$ cat src/rtl/hero_write_rx.sv
// rtl/hero_write_rx.sv - hero write bus receive stage: beat framing, FIFO buffering, sticky errors
module hero_write_rx #(
   parameter  int DEPTH      = 8,
   parameter  int MAX_BEATS  = 16,
   parameter  int HERO_WIDTH = 36,
   localparam int BEAT_W     = $clog2(MAX_BEATS),
   localparam int LVL_W      = $clog2(DEPTH) + 1
) (
   input  logic                   clk,
   input  logic                   rst_n,
   input  logic [HERO_WIDTH+9:0]  hero_in,
   output logic                   out_valid,
   input  logic                   out_ready,
   output logic [HERO_WIDTH-1:0]  out_wdat,
   output logic [6:0]             out_sub,
   output logic [BEAT_W-1:0]      out_beat_idx,
   output logic                   out_last,
   output logic [LVL_W-1:0]       fifo_level,
   output logic                   txn_done,
   output logic                   err_overflow,
   output logic                   err_length,
   output logic                   err_proto,
   input  logic                   err_clr
);

   localparam int PTR_W = $clog2(DEPTH);
   localparam int ENT_W = HERO_WIDTH + 7 + BEAT_W + 1;

   localparam logic [1:0]        CT_VALID   = 2'd1;
   localparam logic [1:0]        CT_DONE    = 2'd2;
   localparam logic [1:0]        CT_ILLEGAL = 2'd3;
   localparam logic [LVL_W-1:0]  FULL_LVL   = LVL_W'(DEPTH);
   localparam logic [BEAT_W-1:0] LAST_IDX   = BEAT_W'(MAX_BEATS - 1);

   typedef enum logic [1:0] {
      ST_IDLE   = 2'd0,
      ST_ACTIVE = 2'd1,
      ST_DROP   = 2'd2
   } state_t;

   // registered state
   state_t              state_q, state_d;
   logic [BEAT_W-1:0]   cnt_q, cnt_d;
   logic [LVL_W-1:0]    level_q, level_d;
   logic [PTR_W-1:0]    wr_ptr_q, wr_ptr_d;
   logic [PTR_W-1:0]    rd_ptr_q, rd_ptr_d;
   logic                txn_done_q, txn_done_d;
   logic                err_overflow_q, err_overflow_d;
   logic                err_length_q, err_length_d;
   logic                err_proto_q, err_proto_d;
   logic [ENT_W-1:0]    mem_q [DEPTH];

   // decoded input beat
   logic [1:0]            cyc_type;
   logic [HERO_WIDTH-1:0] wdat_in;
   logic [6:0]            sub_in;
   logic                  clk_en_in;
   logic                  beat_qual;
   logic                  beat_is_done;
   logic                  beat_illegal;

   // FIFO control
   logic                  full;
   logic                  pop;
   logic                  push;
   logic                  wr_last;
   logic [BEAT_W-1:0]     wr_idx;
   logic [ENT_W-1:0]      wr_entry;
   logic [ENT_W-1:0]      head;
   logic                  set_ovf;
   logic                  set_len;

   // Split the bus word into its fields and classify the beat
   always_comb begin
      cyc_type     = hero_in[HERO_WIDTH+9:HERO_WIDTH+8];
      wdat_in      = hero_in[HERO_WIDTH+7:8];
      sub_in       = hero_in[7:1];
      clk_en_in    = hero_in[0];
      beat_is_done = clk_en_in && (cyc_type == CT_DONE);
      beat_qual    = clk_en_in && ((cyc_type == CT_VALID) || (cyc_type == CT_DONE));
      beat_illegal = clk_en_in && (cyc_type == CT_ILLEGAL);
   end

   // Framing FSM: decides whether the beat is written, its index and last flag
   always_comb begin
      state_d = state_q;
      cnt_d   = cnt_q;
      push    = 1'b0;
      wr_last = 1'b0;
      wr_idx  = cnt_q;
      set_ovf = 1'b0;
      set_len = 1'b0;
      full    = (level_q == FULL_LVL);
      if (beat_qual) begin
         case (state_q)
            ST_DROP: begin
               if (beat_is_done) begin
                  state_d = ST_IDLE;
               end
            end
            default: begin
               if (full) begin
                  // A full FIFO drops the beat; a VALID leaves the rest of the txn to be discarded
                  set_ovf = 1'b1;
                  cnt_d   = '0;
                  state_d = beat_is_done ? ST_IDLE : ST_DROP;
               end else begin
                  push   = 1'b1;
                  wr_idx = (state_q == ST_IDLE) ? '0 : cnt_q;
                  if (beat_is_done) begin
                     wr_last = 1'b1;
                     cnt_d   = '0;
                     state_d = ST_IDLE;
                  end else if ((state_q == ST_ACTIVE) && (cnt_q == LAST_IDX)) begin
                     // Longest legal txn reached: close it here and swallow the remainder
                     wr_last = 1'b1;
                     set_len = 1'b1;
                     cnt_d   = '0;
                     state_d = ST_DROP;
                  end else begin
                     cnt_d   = wr_idx + BEAT_W'(1);
                     state_d = ST_ACTIVE;
                  end
               end
            end
         endcase
      end
   end

   // FIFO pointers, occupancy and completion pulse
   always_comb begin
      pop        = (level_q != '0) && out_ready;
      wr_entry   = {wdat_in, sub_in, wr_idx, wr_last};
      head       = mem_q[rd_ptr_q];
      wr_ptr_d   = push ? wr_ptr_q + PTR_W'(1) : wr_ptr_q;
      rd_ptr_d   = pop  ? rd_ptr_q + PTR_W'(1) : rd_ptr_q;
      level_d    = level_q + {{(LVL_W-1){1'b0}}, push} - {{(LVL_W-1){1'b0}}, pop};
      txn_done_d = push && wr_last;
   end

   // Sticky errors: a new event wins over a simultaneous clear
   always_comb begin
      err_overflow_d = set_ovf      || (err_overflow_q && !err_clr);
      err_length_d   = set_len      || (err_length_q   && !err_clr);
      err_proto_d    = beat_illegal || (err_proto_q    && !err_clr);
   end

   // Control and status registers
   always_ff @(posedge clk or negedge rst_n) begin
      if (!rst_n) begin
         state_q        <= ST_IDLE;
         cnt_q          <= '0;
         level_q        <= '0;
         wr_ptr_q       <= '0;
         rd_ptr_q       <= '0;
         txn_done_q     <= 1'b0;
         err_overflow_q <= 1'b0;
         err_length_q   <= 1'b0;
         err_proto_q    <= 1'b0;
      end else begin
         state_q        <= state_d;
         cnt_q          <= cnt_d;
         level_q        <= level_d;
         wr_ptr_q       <= wr_ptr_d;
         rd_ptr_q       <= rd_ptr_d;
         txn_done_q     <= txn_done_d;
         err_overflow_q <= err_overflow_d;
         err_length_q   <= err_length_d;
         err_proto_q    <= err_proto_d;
      end
   end

   // Beat storage; contents are only observed through the valid-gated head
   always_ff @(posedge clk) begin
      if (push) begin
         mem_q[wr_ptr_q] <= wr_entry;
      end
   end

   // Head outputs are forced to zero while the FIFO is empty so reset clears them at once
   assign out_valid    = (level_q != '0);
   assign out_wdat     = out_valid ? head[ENT_W-1 -: HERO_WIDTH] : '0;
   assign out_sub      = out_valid ? head[BEAT_W+7:BEAT_W+1]     : '0;
   assign out_beat_idx = out_valid ? head[BEAT_W:1]              : '0;
   assign out_last     = out_valid ? head[0]                     : 1'b0;
   assign fifo_level   = level_q;
   assign txn_done     = txn_done_q;
   assign err_overflow = err_overflow_q;
   assign err_length   = err_length_q;
   assign err_proto    = err_proto_q;

endmodule

$ cat config.mk
export PLATFORM = asap7
export DESIGN_NAME = hero_write_rx
export DESIGN_NICKNAME = d
export VERILOG_FILES = /design/src/rtl/hero_write_rx.sv
export SDC_FILE = /design/constraint.sdc
export NUM_CORES = 1
export LEC_CHECK = 0
export ABC_CLOCK_PERIOD_IN_PS = 225
export CELL_PAD_IN_SITES_DETAIL_PLACEMENT = 0
export CELL_PAD_IN_SITES_GLOBAL_PLACEMENT = 1
export CORE_UTILIZATION = 45
export CORNER = BC
export CTS_CLUSTER_SIZE = 28
export DETAILED_ROUTE_END_ITERATION = 8
export DONT_BUFFER_PORTS = 1
export PLACE_DENSITY = 0.76
export SETUP_SLACK_MARGIN = 2.0
export SLEW_MARGIN = 20
export SYNTH_ARGS = -nofsm -noshare
export SYNTH_HDL_FRONTEND = slang
export SYNTH_SLANG_ARGS = --single-unit
$ cat constraint.sdc
# times in ps, capacitances in fF
create_clock -name clk -period 225 [get_ports clk]
set_input_delay 11.25 -clock clk [delete_from_list [all_inputs] [get_ports clk]]
set_output_delay 11.25 -clock clk [all_outputs]
set_load 2 [all_outputs]
$ cat asap7_excerpts/config.mk
# Some lines of asap7/config.mk
# A value set with ?= is a default, which the design's own settings replace.
export DONT_USE_CELLS          = *x1p*_ASAP7* *xp*_ASAP7*
export DONT_USE_CELLS          += SDF* ICG*
export IO_PLACER_H             ?= M4
export IO_PLACER_V             ?= M5
export MIN_ROUTING_LAYER       ?= M2
export MIN_CLK_ROUTING_LAYER   ?= M4
export MAX_ROUTING_LAYER       ?= M7
$ cat asap7_excerpts/tech.lef
# Some lines of asap7/lef/asap7_tech_1x_201209.lef
LAYER M1
  TYPE ROUTING ;
  DIRECTION VERTICAL ;
  PITCH 0.036 ;
  WIDTH 0.018 ;
END M1
LAYER M2
  TYPE ROUTING ;
  DIRECTION HORIZONTAL ;
  WIDTH 0.018 ;
  PITCH 0.045 0.036 ;
END M2
LAYER M3
  TYPE ROUTING ;
  DIRECTION VERTICAL ;
  PITCH 0.036 ;
  WIDTH 0.018 ;
END M3
LAYER M4
  TYPE ROUTING ;
  DIRECTION HORIZONTAL ;
  PITCH 0.048 ;
  WIDTH 0.024 ;
END M4
LAYER M5
  TYPE ROUTING ;
  DIRECTION VERTICAL ;
  PITCH 0.048 ;
  WIDTH 0.024 ;
END M5
LAYER M6
  TYPE ROUTING ;
  DIRECTION HORIZONTAL ;
  PITCH 0.064 ;
  WIDTH 0.032 ;
END M6
LAYER M7
  TYPE ROUTING ;
  DIRECTION VERTICAL ;
  PITCH 0.064 ;
  WIDTH 0.032 ;
  TYPE ROUTING ;
  DIRECTION VERTICAL ;
END M7
# Some lines of asap7/lef/asap7sc7p5t_28_R_1x_220121a.lef
SITE asap7sc7p5t
  CLASS CORE ;
  SIZE 0.054 BY 0.270 ;
END asap7sc7p5t
$ cat asap7_excerpts/setRC.tcl
# Some lines of asap7/setRC.tcl
# kohm/um and fF/um, for estimates until the routed wires are extracted.
set_layer_rc -layer M2 -resistance 4.62311E-02 -capacitance 1.84542E-01
set_layer_rc -layer M3 -resistance 3.63251E-02 -capacitance 1.53955E-01
set_layer_rc -layer M4 -resistance 2.03083E-02 -capacitance 1.89434E-01
set_layer_rc -layer M5 -resistance 1.93005E-02 -capacitance 1.71593E-01
set_layer_rc -layer M6 -resistance 1.18619E-02 -capacitance 1.76146E-01
set_layer_rc -layer M7 -resistance 1.25311E-02 -capacitance 1.47030E-01
set_wire_rc -signal -resistance 3.23151E-02 -capacitance 1.73323E-01
set_wire_rc -clock -resistance 5.13971E-02 -capacitance 1.44549E-01
$ cat asap7_excerpts/cells.lib
/* Excerpt of the cell library that the flow read, with its values unchanged. Cells: for some kinds
   of gate, the type with the most instances after synthesis of the first run. Some cells of the
   worst setup path after layout of the first run are included. Delay tables are given for some arcs
   of that path. The other tables are samples, cut to their first index points. All files have the
   units and conditions of the first. Everything else is left out. */
/* asap7/lib/NLDM/asap7sc7p5t_AO_RVT_FF_nldm_211120.lib.gz */
library (asap7sc7p5t_AO_RVT_FF_nldm_211120) {
  delay_model : table_lookup;
  capacitive_load_unit (1,ff);
  leakage_power_unit : "1pW";
  time_unit : "1ps";
  voltage_unit : "1V";
  nom_temperature : 0;
  nom_voltage : 0.77;
  operating_conditions (PVT_0P77V_0C) {
    process : 1;
    temperature : 0;
    voltage : 0.77;
  }
  power_lut_template (power_template_7x7_x1) {
    variable_1 : input_transition_time;
    variable_2 : total_output_net_capacitance;
  }
  cell (AO21x1_ASAP7_75t_R) {
    area : 0.08748;
    leakage_power () {
      value : 82.0151;
    }
    pin (Y) {
      direction : output;
      function : "(A1 * A2) + (B)";
      internal_power () {
        related_pin : "B";
        when : "(!A1 * !A2)";
        rise_power (power_template_7x7_x1) {
          index_1 ("5, 10");
          index_2 ("0.72, 1.44");
          values ( \
            "0.124563, 0.130423", \
            "0.118582, 0.123404" \
          );
        }
      }
    }
    pin (A1) {
      direction : input;
      capacitance : 0.620008;
    }
    pin (A2) {
      direction : input;
      capacitance : 0.634173;
    }
    pin (B) {
      direction : input;
      capacitance : 0.634463;
    }
  }
}
/* asap7/lib/NLDM/asap7sc7p5t_INVBUF_RVT_FF_nldm_220122.lib.gz */
library (asap7sc7p5t_INVBUF_RVT_FF_nldm_211120) {
  lu_table_template (delay_template_7x7_x1) {
    variable_1 : input_net_transition;
    variable_2 : total_output_net_capacitance;
  }
  cell (BUFx10_ASAP7_75t_R) {
    area : 0.20412;
    pin (Y) {
      direction : output;
      function : "A";
      timing () {
        related_pin : "A";
        timing_sense : positive_unate;
        timing_type : combinational;
        cell_rise (delay_template_7x7_x1) {
          index_1 ("5, 10, 20, 40, 80, 160, 320");
          index_2 ("5.76, 11.52, 23.04, 46.08, 92.16, 184.32, 368.64");
          values ( \
            "15.0766, 17.3154, 21.1233, 27.9869, 41.1405, 67.1681, 119.118", \
            "16.5986, 18.8348, 22.6443, 29.5095, 42.6653, 68.6697, 120.62", \
            "19.6364, 21.8499, 25.6677, 32.5066, 45.6621, 71.6952, 123.647", \
            "24.2778, 26.5616, 30.3877, 37.3048, 50.4768, 76.506, 128.46", \
            "30.3099, 32.7346, 36.6755, 43.607, 56.7783, 82.8402, 134.752", \
            "37.9007, 40.5225, 44.6961, 51.7722, 64.8935, 90.8798, 142.86", \
            "46.974, 49.9639, 54.5844, 61.9487, 75.1215, 100.936, 152.702" \
          );
        }
      }
    }
    pin (A) {
      direction : input;
      capacitance : 1.3354;
    }
  }
}
/* asap7/lib/NLDM/asap7sc7p5t_SIMPLE_RVT_FF_nldm_211120.lib.gz */
library (asap7sc7p5t_SIMPLE_RVT_FF_nldm_250407) {
  lu_table_template (delay_template_7x7) {
    variable_1 : input_net_transition;
    variable_2 : total_output_net_capacitance;
  }
  cell (NAND2x1_ASAP7_75t_R) {
    area : 0.08748;
    pin (Y) {
      direction : output;
      function : "(!A) + (!B)";
      timing () {
        related_pin : "B";
        timing_sense : negative_unate;
        timing_type : combinational;
        cell_fall (delay_template_7x7) {
          index_1 ("5, 10, 20, 40, 80, 160, 320");
          index_2 ("0.72, 1.44, 2.88, 5.76, 11.52, 23.04, 46.08");
          values ( \
            "5.07962, 6.60964, 9.56679, 15.401, 26.994, 50.1675, 96.4414", \
            "6.2146, 8.04685, 11.0664, 16.9149, 28.5445, 51.6913, 98.0291", \
            "7.52647, 9.95867, 13.8238, 19.9753, 31.6101, 54.7895, 101.113", \
            "9.01385, 12.2779, 17.3905, 25.3686, 37.7962, 60.9974, 107.375", \
            "10.4924, 14.7092, 21.5665, 32.2384, 48.427, 73.4517, 119.847", \
            "11.2839, 16.9624, 26.0131, 40.2937, 61.8858, 94.5008, 144.766", \
            "10.0819, 17.6799, 29.8127, 48.5209, 77.6413, 121.129, 186.739" \
          );
        }
      }
    }
    pin (A) {
      direction : input;
      capacitance : 1.07898;
    }
    pin (B) {
      direction : input;
      capacitance : 1.08055;
    }
  }
  cell (NOR2x1_ASAP7_75t_R) {
    area : 0.08748;
    cell_leakage_power : 45.8729;
    leakage_power () {
      value : 45.8729;
    }
    pin (Y) {
      direction : output;
      function : "(!A * !B)";
    }
    pin (A) {
      direction : input;
      capacitance : 1.08944;
    }
    pin (B) {
      direction : input;
      capacitance : 1.10419;
    }
  }
  cell (OR3x1_ASAP7_75t_R) {
    area : 0.08748;
    pin (Y) {
      direction : output;
      function : "(A) + (B) + (C)";
      timing () {
        related_pin : "B";
        timing_sense : positive_unate;
        timing_type : combinational;
        cell_fall (delay_template_7x7) {
          index_1 ("5, 10, 20, 40, 80, 160, 320");
          index_2 ("0.72, 1.44, 2.88, 5.76, 11.52, 23.04, 46.08");
          values ( \
            "19.2169, 21.7814, 26.0397, 33.4254, 47.1044, 73.8192, 127.044", \
            "20.2748, 22.8326, 27.0857, 34.4821, 48.1633, 74.8882, 128.115", \
            "22.4748, 25.0305, 29.2927, 36.6892, 50.3726, 77.0935, 130.352", \
            "25.9875, 28.6273, 33.0291, 40.5594, 54.3197, 81.0686, 134.302", \
            "31.447, 34.216, 38.7115, 46.3394, 60.2711, 87.1582, 140.417", \
            "40.3625, 43.3191, 47.9924, 55.8124, 69.782, 96.7108, 150.181", \
            "54.7927, 58.0733, 63.2417, 71.4313, 85.6963, 112.686, 165.906" \
          );
        }
      }
    }
    pin (A) {
      direction : input;
      capacitance : 0.653695;
    }
    pin (B) {
      direction : input;
      capacitance : 0.613187;
    }
    pin (C) {
      direction : input;
      capacitance : 0.646268;
    }
  }
}
/* asap7/lib/NLDM/asap7sc7p5t_SEQ_RVT_FF_nldm_220123.lib */
library (asap7sc7p5t_SEQ_RVT_FF_nldm_220123) {
  power_lut_template (passive_power_template_7x1) {
    variable_1 : input_transition_time;
  }
  cell (DFFHQNx1_ASAP7_75t_R) {
    area : 0.2916;
    leakage_power () {
      value : 150.698;
    }
    pin (QN) {
      direction : output;
      function : "IQN";
    }
    pin (CLK) {
      direction : input;
      capacitance : 0.52201;
      internal_power () {
        when : "(!D * !QN)";
        fall_power (passive_power_template_7x1) {
          index_1 ("5, 10, 20");
          values ( \
            "0.729938, 0.724046, 0.718802" \
          );
        }
      }
    }
    pin (D) {
      direction : input;
      capacitance : 0.62135;
    }
    ff (IQN,IQNN) {
      clocked_on : "CLK";
      next_state : "!D";
    }
  }
}
==> Use of the excerpt's cells after synthesis of the first run <==
{ "synth_cell_usage": {"columns": ["cell", "n", "area_um2"], "rows": [
  ["AO21x1", 393, 34.380],
  ["DFFHQNx1", 384, 111.974],
  ["NOR2x1", 244, 21.345],
  ["NAND2x1", 158, 13.822],
  ["OR3x1", 52, 4.549],
  ["other types (30)", 928, 87.290],
  ["total", 2159, 273.360]
]} }

==> Worst setup path after layout of the first run, arc by arc <==
Extracted parasitics: loads include the wires, and delays are computed at the effective capacitance, not at the whole load.
{ "layout_launch": {"path_type": "reg2out", "launch_clk_at_ps": 71.9} }
{ "layout_arcs": {"columns": ["cell", "pins", "edges", "input_wire_delay_ps", "in_slew_ps", "load_fF", "cell_delay_ps"], "rows": [
  ["DFFASRHQNx1", "CLK -> QN", "rise -> rise", 0.0, 14.5, 1.38, 42.9],
  ["BUFx6f", "A -> Y", "rise -> rise", 0.1, 17.9, 5.70, 16.3],
  ["BUFx6f", "A -> Y", "rise -> rise", 0.3, 9.5, 14.43, 16.8],
  ["BUFx10", "A -> Y", "rise -> rise", 3.9, 22.6, 24.59, 22.1],
  ["NAND2x1", "B -> Y", "rise -> fall", 11.7, 42.3, 0.50, 8.1],
  ["OA211x2", "B -> Y", "fall -> fall", 0.0, 11.2, 0.92, 26.5],
  ["OR3x1", "B -> Y", "fall -> fall", 0.1, 9.9, 0.86, 20.7],
  ["OA211x2", "B -> Y", "fall -> fall", 0.1, 9.5, 2.61, 29.1]
]} }
{ "layout_path_end": {"t_arrival_ps": 271.1, "t_required_ps": 213.8, "slack_ps": -57.3} }

==> metrics.log, run 1 <==
INFO  metric layout_common_cells = 393 x AO21x1, 384 x DFFHQNx1, 258 x BUFx2, 235 x NOR2x1, 212 x INVx1
INFO  metric start_kind = flop
INFO  metric proportion_of_power_drawn_by_flip_flops_and_latches = 0.367
INFO  metric die_width = 26.6 um
INFO  metric grt_usage = 0.0999
INFO  metric grt_setup_unrepaired = true
INFO  metric core_area = 597 um^2
INFO  metric initial_utilization = 0.458
INFO  metric dr.first_iter.drc_count = 483
INFO  metric via_count_of_the_first_global_routing_pass = 17300
INFO  metric ys_async_sr_fraction = 0.0495
INFO  metric critical_path.max_fanout = 25
INFO  metric syn-instance-count = 2159
INFO  metric gp_routability_congestion = 0.540
INFO  metric final_nets = 2498
INFO  metric areaGrowthSynthToFinish = 16.1%
INFO  metric power_switching_share = 0.328
INFO  metric global_route_total_overflow = 0
INFO  metric fin_skew = 9.48 ps
INFO  metric crit_path_end_kind = output pin
INFO  metric final.min_clock_period = 282 ps
INFO  metric yosys-top-cells-area = DFFHQNx1 41%, AO21x1 13%, OA211x2 8.2%
INFO  metric power.combinational.fraction = 0.497
INFO  metric pre_cts_ws = 1.20 ps
INFO  metric synthFlopType = DFFHQNx1
INFO  metric routed_wirelength_normalized_by_instance_count = 2.44 um
INFO  metric final_min_period_over_clock_period = 1.25
INFO  metric drt_pass1_iterations = 4
INFO  metric total_power = 0.0162 W
INFO  metric fmax = 3.54 GHz
INFO  metric antenna_violating_nets_post_route = 0
INFO  metric power.share.clock = 0.136
INFO  metric hp-class = in -> reg
INFO  metric cts.root.buffer_cell = BUFx8
INFO  metric outcome = finished with violations
INFO  metric number_of_drc_violations_after_detailed_routing = 0
INFO  metric layout_commonest_cell = AO21x1
INFO  metric cap_viol_max_count = 0
INFO  metric detailedPlacementHpwl = 3.62 mm
INFO  metric violations = setup timing
INFO  metric worst-endpoint-arrival = 271 ps
INFO  metric drive_above_1_share = 0.390
INFO  metric post-synth-top-area-fraction = 0.410
INFO  metric dieHeight = 26.6 um
INFO  metric count_of_final_hold_check_violations = 0
INFO  metric clock_latency_late_sink = 73 ps
INFO  metric floorplan.rows = 90
INFO  metric cts_tree = done
INFO  metric postLayoutSetupSlackWorst = -57.3 ps
INFO  metric boundaryPins = 107
INFO  metric setup_viol_count_final = 403
INFO  metric net-switching-power = 0.00531 W
INFO  metric fin_worst_hold_slack = 6.67 ps
INFO  metric intPower = 0.0109 W
INFO  metric synth-seq-area-share = 0.437
INFO  metric route.vias.total = 19800
INFO  metric tritoncts.num_buffers = 22
INFO  metric avgSynthCellArea = 0.127 um^2
INFO  metric max-vdd-ir-drop = 13500 uV
INFO  metric global_route_wire_length_before_repair = 9.19 mm
INFO  metric cts_num_sinks = 404
INFO  metric cts_max_level = 1
INFO  metric relSlewSlack = 0.653
INFO  metric worst_slew_pin_slew = 111 ps
INFO  metric num-fill-cells = 2963
INFO  metric timing.final.max_slew_violations = 0
INFO  metric worstSetupPathType = reg -> out
INFO  metric required = 214 ps
INFO  metric synth.ff_latch_count = 404
INFO  metric detail_route.vias_per_cell = 7.47
INFO  metric yosysUniqueCellTypes = 35
INFO  metric synth_area = 273 um^2
INFO  metric yosysWarnings = 1
INFO  metric synth.largest_area_cell = DFFHQNx1
INFO  metric grt_start_max_net_pins = 50
INFO  metric io_buffers = 0
INFO  metric clock_path_buffers = 3
INFO  metric p_per_area = 50900 nW/um^2
INFO  metric route.final.wire_length = 6.44 mm
INFO  metric total_leakage_power = 210 nW
INFO  metric antenna-diode-count = 0
INFO  metric clk_transition_reported_paths = 21 ps
INFO  metric design.die.area = 710 um^2
==> cell families after synthesis <==
kind of cell / share of synthesized area
adders and majority gates: 0.000747
xor gates and xnor gates: 0.00587
buffers and inverters: 0.0859
AOI/OAI and AO/OA: 0.248
DFF: 0.437
other: 0.000160
and+or+nand+nor: 0.222
==> flip-flops by register name, indices dropped and copies added, names as in the netlist <==
| signal | flops |
|---|---|
| err_length | 1 |
| err_overflow | 1 |
| txn_done | 1 |
| rd_ptr_q | 3 |
| fifo_level | 4 |
| err_proto | 1 |
| mem_q | 384 |
| state_q | 2 |
| cnt_q | 4 |
| wr_ptr_q | 3 |
==> synthesized netlist by cell type, types with 20 or more instances <==
cell and number:
AND2x2 190, AO21x1 393, AO21x2 80, BUFx2 127, BUFx6f 28, DFFASRHQNx1 20, DFFHQNx1 384, INVx1 212
NAND2x1 158, NOR2x1 244, OA211x2 193, OR3x1 52
==> final timing paths <==
path | startpoint | endpoint | slack, ps | depth (start not counted)
max in group asynchronous | rst_n | err_length | 163 | 8
min | hero_in[2] | mem_q[5][6] | 7 | 6
min reg2reg | mem_q[1][14] | mem_q[1][14] | 46 | 2
max reg2reg | fifo_level[1] | mem_q[4][20] | -22 | 8
max | rd_ptr_q[0] | out_wdat[17] | -57 | 7
min in group asynchronous | rst_n | err_proto | 14 | 7
==> critical path, stage by stage, from the launching register on <==
cell,delay (ps)
DFFASRHQNx1,43
BUFx6f,16
BUFx6f,17
BUFx10,22
NAND2x1,8
OA211x2,26
OR3x1,21
OA211x2,29
==> timing repair <==
item / 4_1_cts / 5_1_grt
hold buffers: 256 / 0
gates resized for setup: 27 / 110
pin swaps: 5 / 25
setup buffers: 4 / 28
endpoints found under the setup margin: 66 / 160
endpoints found under the hold margin: 391 / 0
cloned: 1 / 26
==> area by class of cell <==
type | count | area (um^2) | area share
repair buffers | 408 | 40.4 | 0.127
tie cells | 20 | 0.875 | 0.00276
clock inverters | 8 | 0.598 | 0.00188
well taps | 180 | 5.25 | 0.0165
multi-input cells | 1378 | 132 | 0.415
inverters | 213 | 9.35 | 0.0295
clock buffers | 32 | 9.42 | 0.0297
flip-flops and latches | 404 | 120 | 0.377
==> stage by stage <==
stage	TNS [ps]	util	std cells	cell area, um^2
6_report	-6148	0.532	2643	317
5_1_grt	-7354	0.532	2643	317
4_1_cts	-2277	0.514	2589	307
3_5_place_dp	0	0.463	2288	276
3_3_place_gp	0	0.463	2288	276
2_1_floorplan	-16.5	-	2178	274
==> layer usage <==
metal | up-vias | GRT usage | wire, um
M1 | 7676 | - | -
M2 | 10900 | 0.241 | 2600
M3 | 1062 | 0.210 | 3130
M4 | 119 | 0.0185 | 603
M5 | 0 | 0.0136 | 119
M6 | 0 | 0 | 0
M7 | - | 0 | 0
==> power groups by stage <==
stage / clock (W) / combinational, W / sequential [W]
after floorplan: 0 / 0.00665 / 0.00597
after global placement: 0 / 0.00729 / 0.00601
after detailed placement: 0 / 0.00735 / 0.00602
after CTS: 0.00222 / 0.00764 / 0.00593
after global routing: 0.00228 / 0.00838 / 0.00600
final: 0.00221 / 0.00803 / 0.00593
Note: power is estimated with default switching activity, not from simulation.
==> inputs of run 2 (changes only) <==
- CORE_UTILIZATION: 45 -> 40
- PLACE_DENSITY: 0.76 -> 0.69
==> run 2 against run 1 <==
Net effect: the flow still finishes with violations (setup timing); critical endpoint is now out_wdat[20]; largest cell class unchanged; hold slack worse by 3.2 ps; final cell count up 3.8%; clock skew up 0.73 ps; power up 2.9%; combinational power up 6.1%.
==> metrics.log, run 2 (synthesis gave the netlist of run 1 again) <==
INFO  metric detailedPlacementHpwl = 3.74 mm
INFO  metric worst_slew_pin_slew = 117 ps
INFO  metric floorplan.rows = 96
INFO  metric layout_common_cells = 393 x AO21x1, 384 x DFFHQNx1, 258 x BUFx2, 241 x NOR2x1, 211 x INVx1
INFO  metric clk_transition_reported_paths = 15 ps
INFO  metric antenna_violating_nets_post_route = 0
INFO  metric power_switching_share = 0.328
INFO  metric areaGrowthSynthToFinish = 18.4%
INFO  metric number_of_drc_violations_after_detailed_routing = 0
INFO  metric grt_usage = 0.0991
INFO  metric dieHeight = 28.1 um
INFO  metric setup_viol_count_final = 144
INFO  metric die_width = 28.1 um
INFO  metric outcome = finished with violations
INFO  metric grt_start_max_net_pins = 50
INFO  metric postLayoutSetupSlackWorst = -50.1 ps
INFO  metric global_route_total_overflow = 0
INFO  metric routed_wirelength_normalized_by_instance_count = 2.50 um
INFO  metric detail_route.vias_per_cell = 7.32
INFO  metric area_taken_by_multi_input_logic_gates = 131 um^2
INFO  metric cts_tree = done
INFO  metric largest_reg_flops = 384
INFO  metric clock_latency_late_sink = 73 ps
INFO  metric total_leakage_power = 213 nW
INFO  metric clock_path_buffers = 3
INFO  metric core_area = 676 um^2
INFO  metric intPower = 0.0112 W
INFO  metric fin_skew = 10.2 ps
INFO  metric detailroute.wirelength.m4 = 551 um
INFO  metric violations = setup timing
INFO  metric wire_length_on_m3 = 3.25 mm
INFO  metric design.die.area = 792 um^2
INFO  metric relSlewSlack = 0.633
INFO  metric grt_setup_unrepaired = true
INFO  metric layoutNonFillerInstCount = 2743
INFO  metric totalNegativeSetupSlack = -2608 ps
INFO  metric gp_routability_congestion = 0.542
INFO  metric max-vdd-ir-drop = 12900 uV
INFO  metric p_per_area = 51400 nW/um^2
INFO  metric drive_above_1_share = 0.398
INFO  metric final.min_clock_period = 275 ps
INFO  metric initial_utilization = 0.404
INFO  metric crit_path_end_kind = output pin
INFO  metric worstSetupPathType = reg -> out
INFO  metric net-switching-power = 0.00545 W
INFO  metric dr.first_iter.drc_count = 516
INFO  metric worst-endpoint-arrival = 264 ps
INFO  metric layout_commonest_cell = AO21x1
INFO  metric antenna-diode-count = 0
INFO  metric count_of_final_hold_check_violations = 0
INFO  metric via_count_of_the_first_global_routing_pass = 17900
INFO  metric cts.root.buffer_cell = BUFx8
INFO  metric r2r_setup_slack = -17 ps
INFO  metric route.vias.total = 20100
INFO  metric power.share.clock = 0.132
INFO  metric route.final.wire_length = 6.85 mm
INFO  metric register_with_the_most_flip_flops = mem_q
INFO  metric final_nets = 2539
INFO  metric drt_pass1_iterations = 4
INFO  metric power.combinational.fraction = 0.512
INFO  metric sequential_cell_area = 120 um^2
INFO  metric critical_path.max_fanout = 18
INFO  metric cap_viol_max_count = 0
INFO  metric final_min_period_over_clock_period = 1.22
INFO  metric boundaryPins = 107
INFO  metric hp-class = in -> reg
INFO  metric global_route_wire_length_before_repair = 10.0 mm
INFO  metric cts_max_level = 1
INFO  metric cts_num_sinks = 404
INFO  metric timing.final.max_slew_violations = 0
INFO  metric tritoncts.num_buffers = 22
INFO  metric top_signal_layer_used = M5
INFO  metric detail_route.wirelength.m2 = 2.94 mm
INFO  metric start_kind = flop
INFO  metric num-fill-cells = 3433
INFO  metric required = 214 ps
INFO  metric placedCellCount = 2365
INFO  metric io_buffers = 0
INFO  metric proportion_of_power_drawn_by_flip_flops_and_latches = 0.356
INFO  metric fmax = 3.64 GHz
[run 2: changes by cell type in the layout (fill, tap and decap cells not counted), sizes merged]
| cell | delta |
|---|---|
| BUF | +42 |
| INV | -3 |
[run 2: cell type report]
class / count / area share
inverter: 213 / 0.0291
multi-input combinational: 1378 / 0.404
sequential: 404 / 0.369
tap: 241 / 0.0217
clock buffer: 34 / 0.0294
timing repair buffer: 448 / 0.143
clock inverter: 4 / 0.00108
timing repair inverter: 1 / 0.000315
tie: 20 / 0.00270
[run 2: repair_timing]
item,4_1_cts,5_1_grt
hold buffers,256,0
cloned,34,13
setup buffers,31,7
setup endpoints to repair,213,294
resized for setup,117,53
pin swaps,12,13
hold endpoints to repair,387,0
[run 2: power by group through the flow]
stage	registers (W)	logic (W)	clock network [W]
floorplan	0.00597	0.00665	0
global placement	0.00601	0.00737	0
detailed placement	0.00601	0.00742	0
CTS	0.00593	0.00827	0.00222
global route	0.00599	0.00888	0.00229
finish	0.00592	0.00852	0.00219
[run 2: layer usage]
metal,global-route usage,vias up
M1,-,7756
M2,0.251,11200
M3,0.202,1049
M4,0.0156,112
M5,0.0135,0
M6,0,0
M7,0,-
[run 2: through the flow]
step           hold WS [ps]  utilization  setup WS, ps  power [W]  area, um^2
2_1_floorplan         -5.65            -         -16.5     0.0126         274
3_3_place_gp          -4.97        0.414          5.73     0.0134         280
5_1_grt                1.81        0.479         -59.9     0.0172         324
6_report               3.48        0.479         -50.1     0.0166         324
4_1_cts               0.182        0.472         -49.7     0.0164         319
3_5_place_dp          -4.98        0.414          3.48     0.0134         280
[run 2: critical path: stages (launching register included)]
cell and delay [ps]:
DFFASRHQNx1 46, BUFx6f 21, BUFx4f 21, BUFx6f 21, OA211x2 25, OR3x1 24
OA211x2 31
[run 2: worst paths after layout]
path | endpoint | cells after the start | start
max in group asynchronous | wr_ptr_q[1] | 8 | rst_n
max | out_wdat[20] | 6 | rd_ptr_q[0]
max reg2reg | mem_q[7][33] | 7 | fifo_level[1]
min reg2reg | mem_q[1][44] | 2 | mem_q[1][44]
min in group asynchronous | state_q[1] | 7 | rst_n
min | mem_q[5][28] | 5 | hero_in[24]
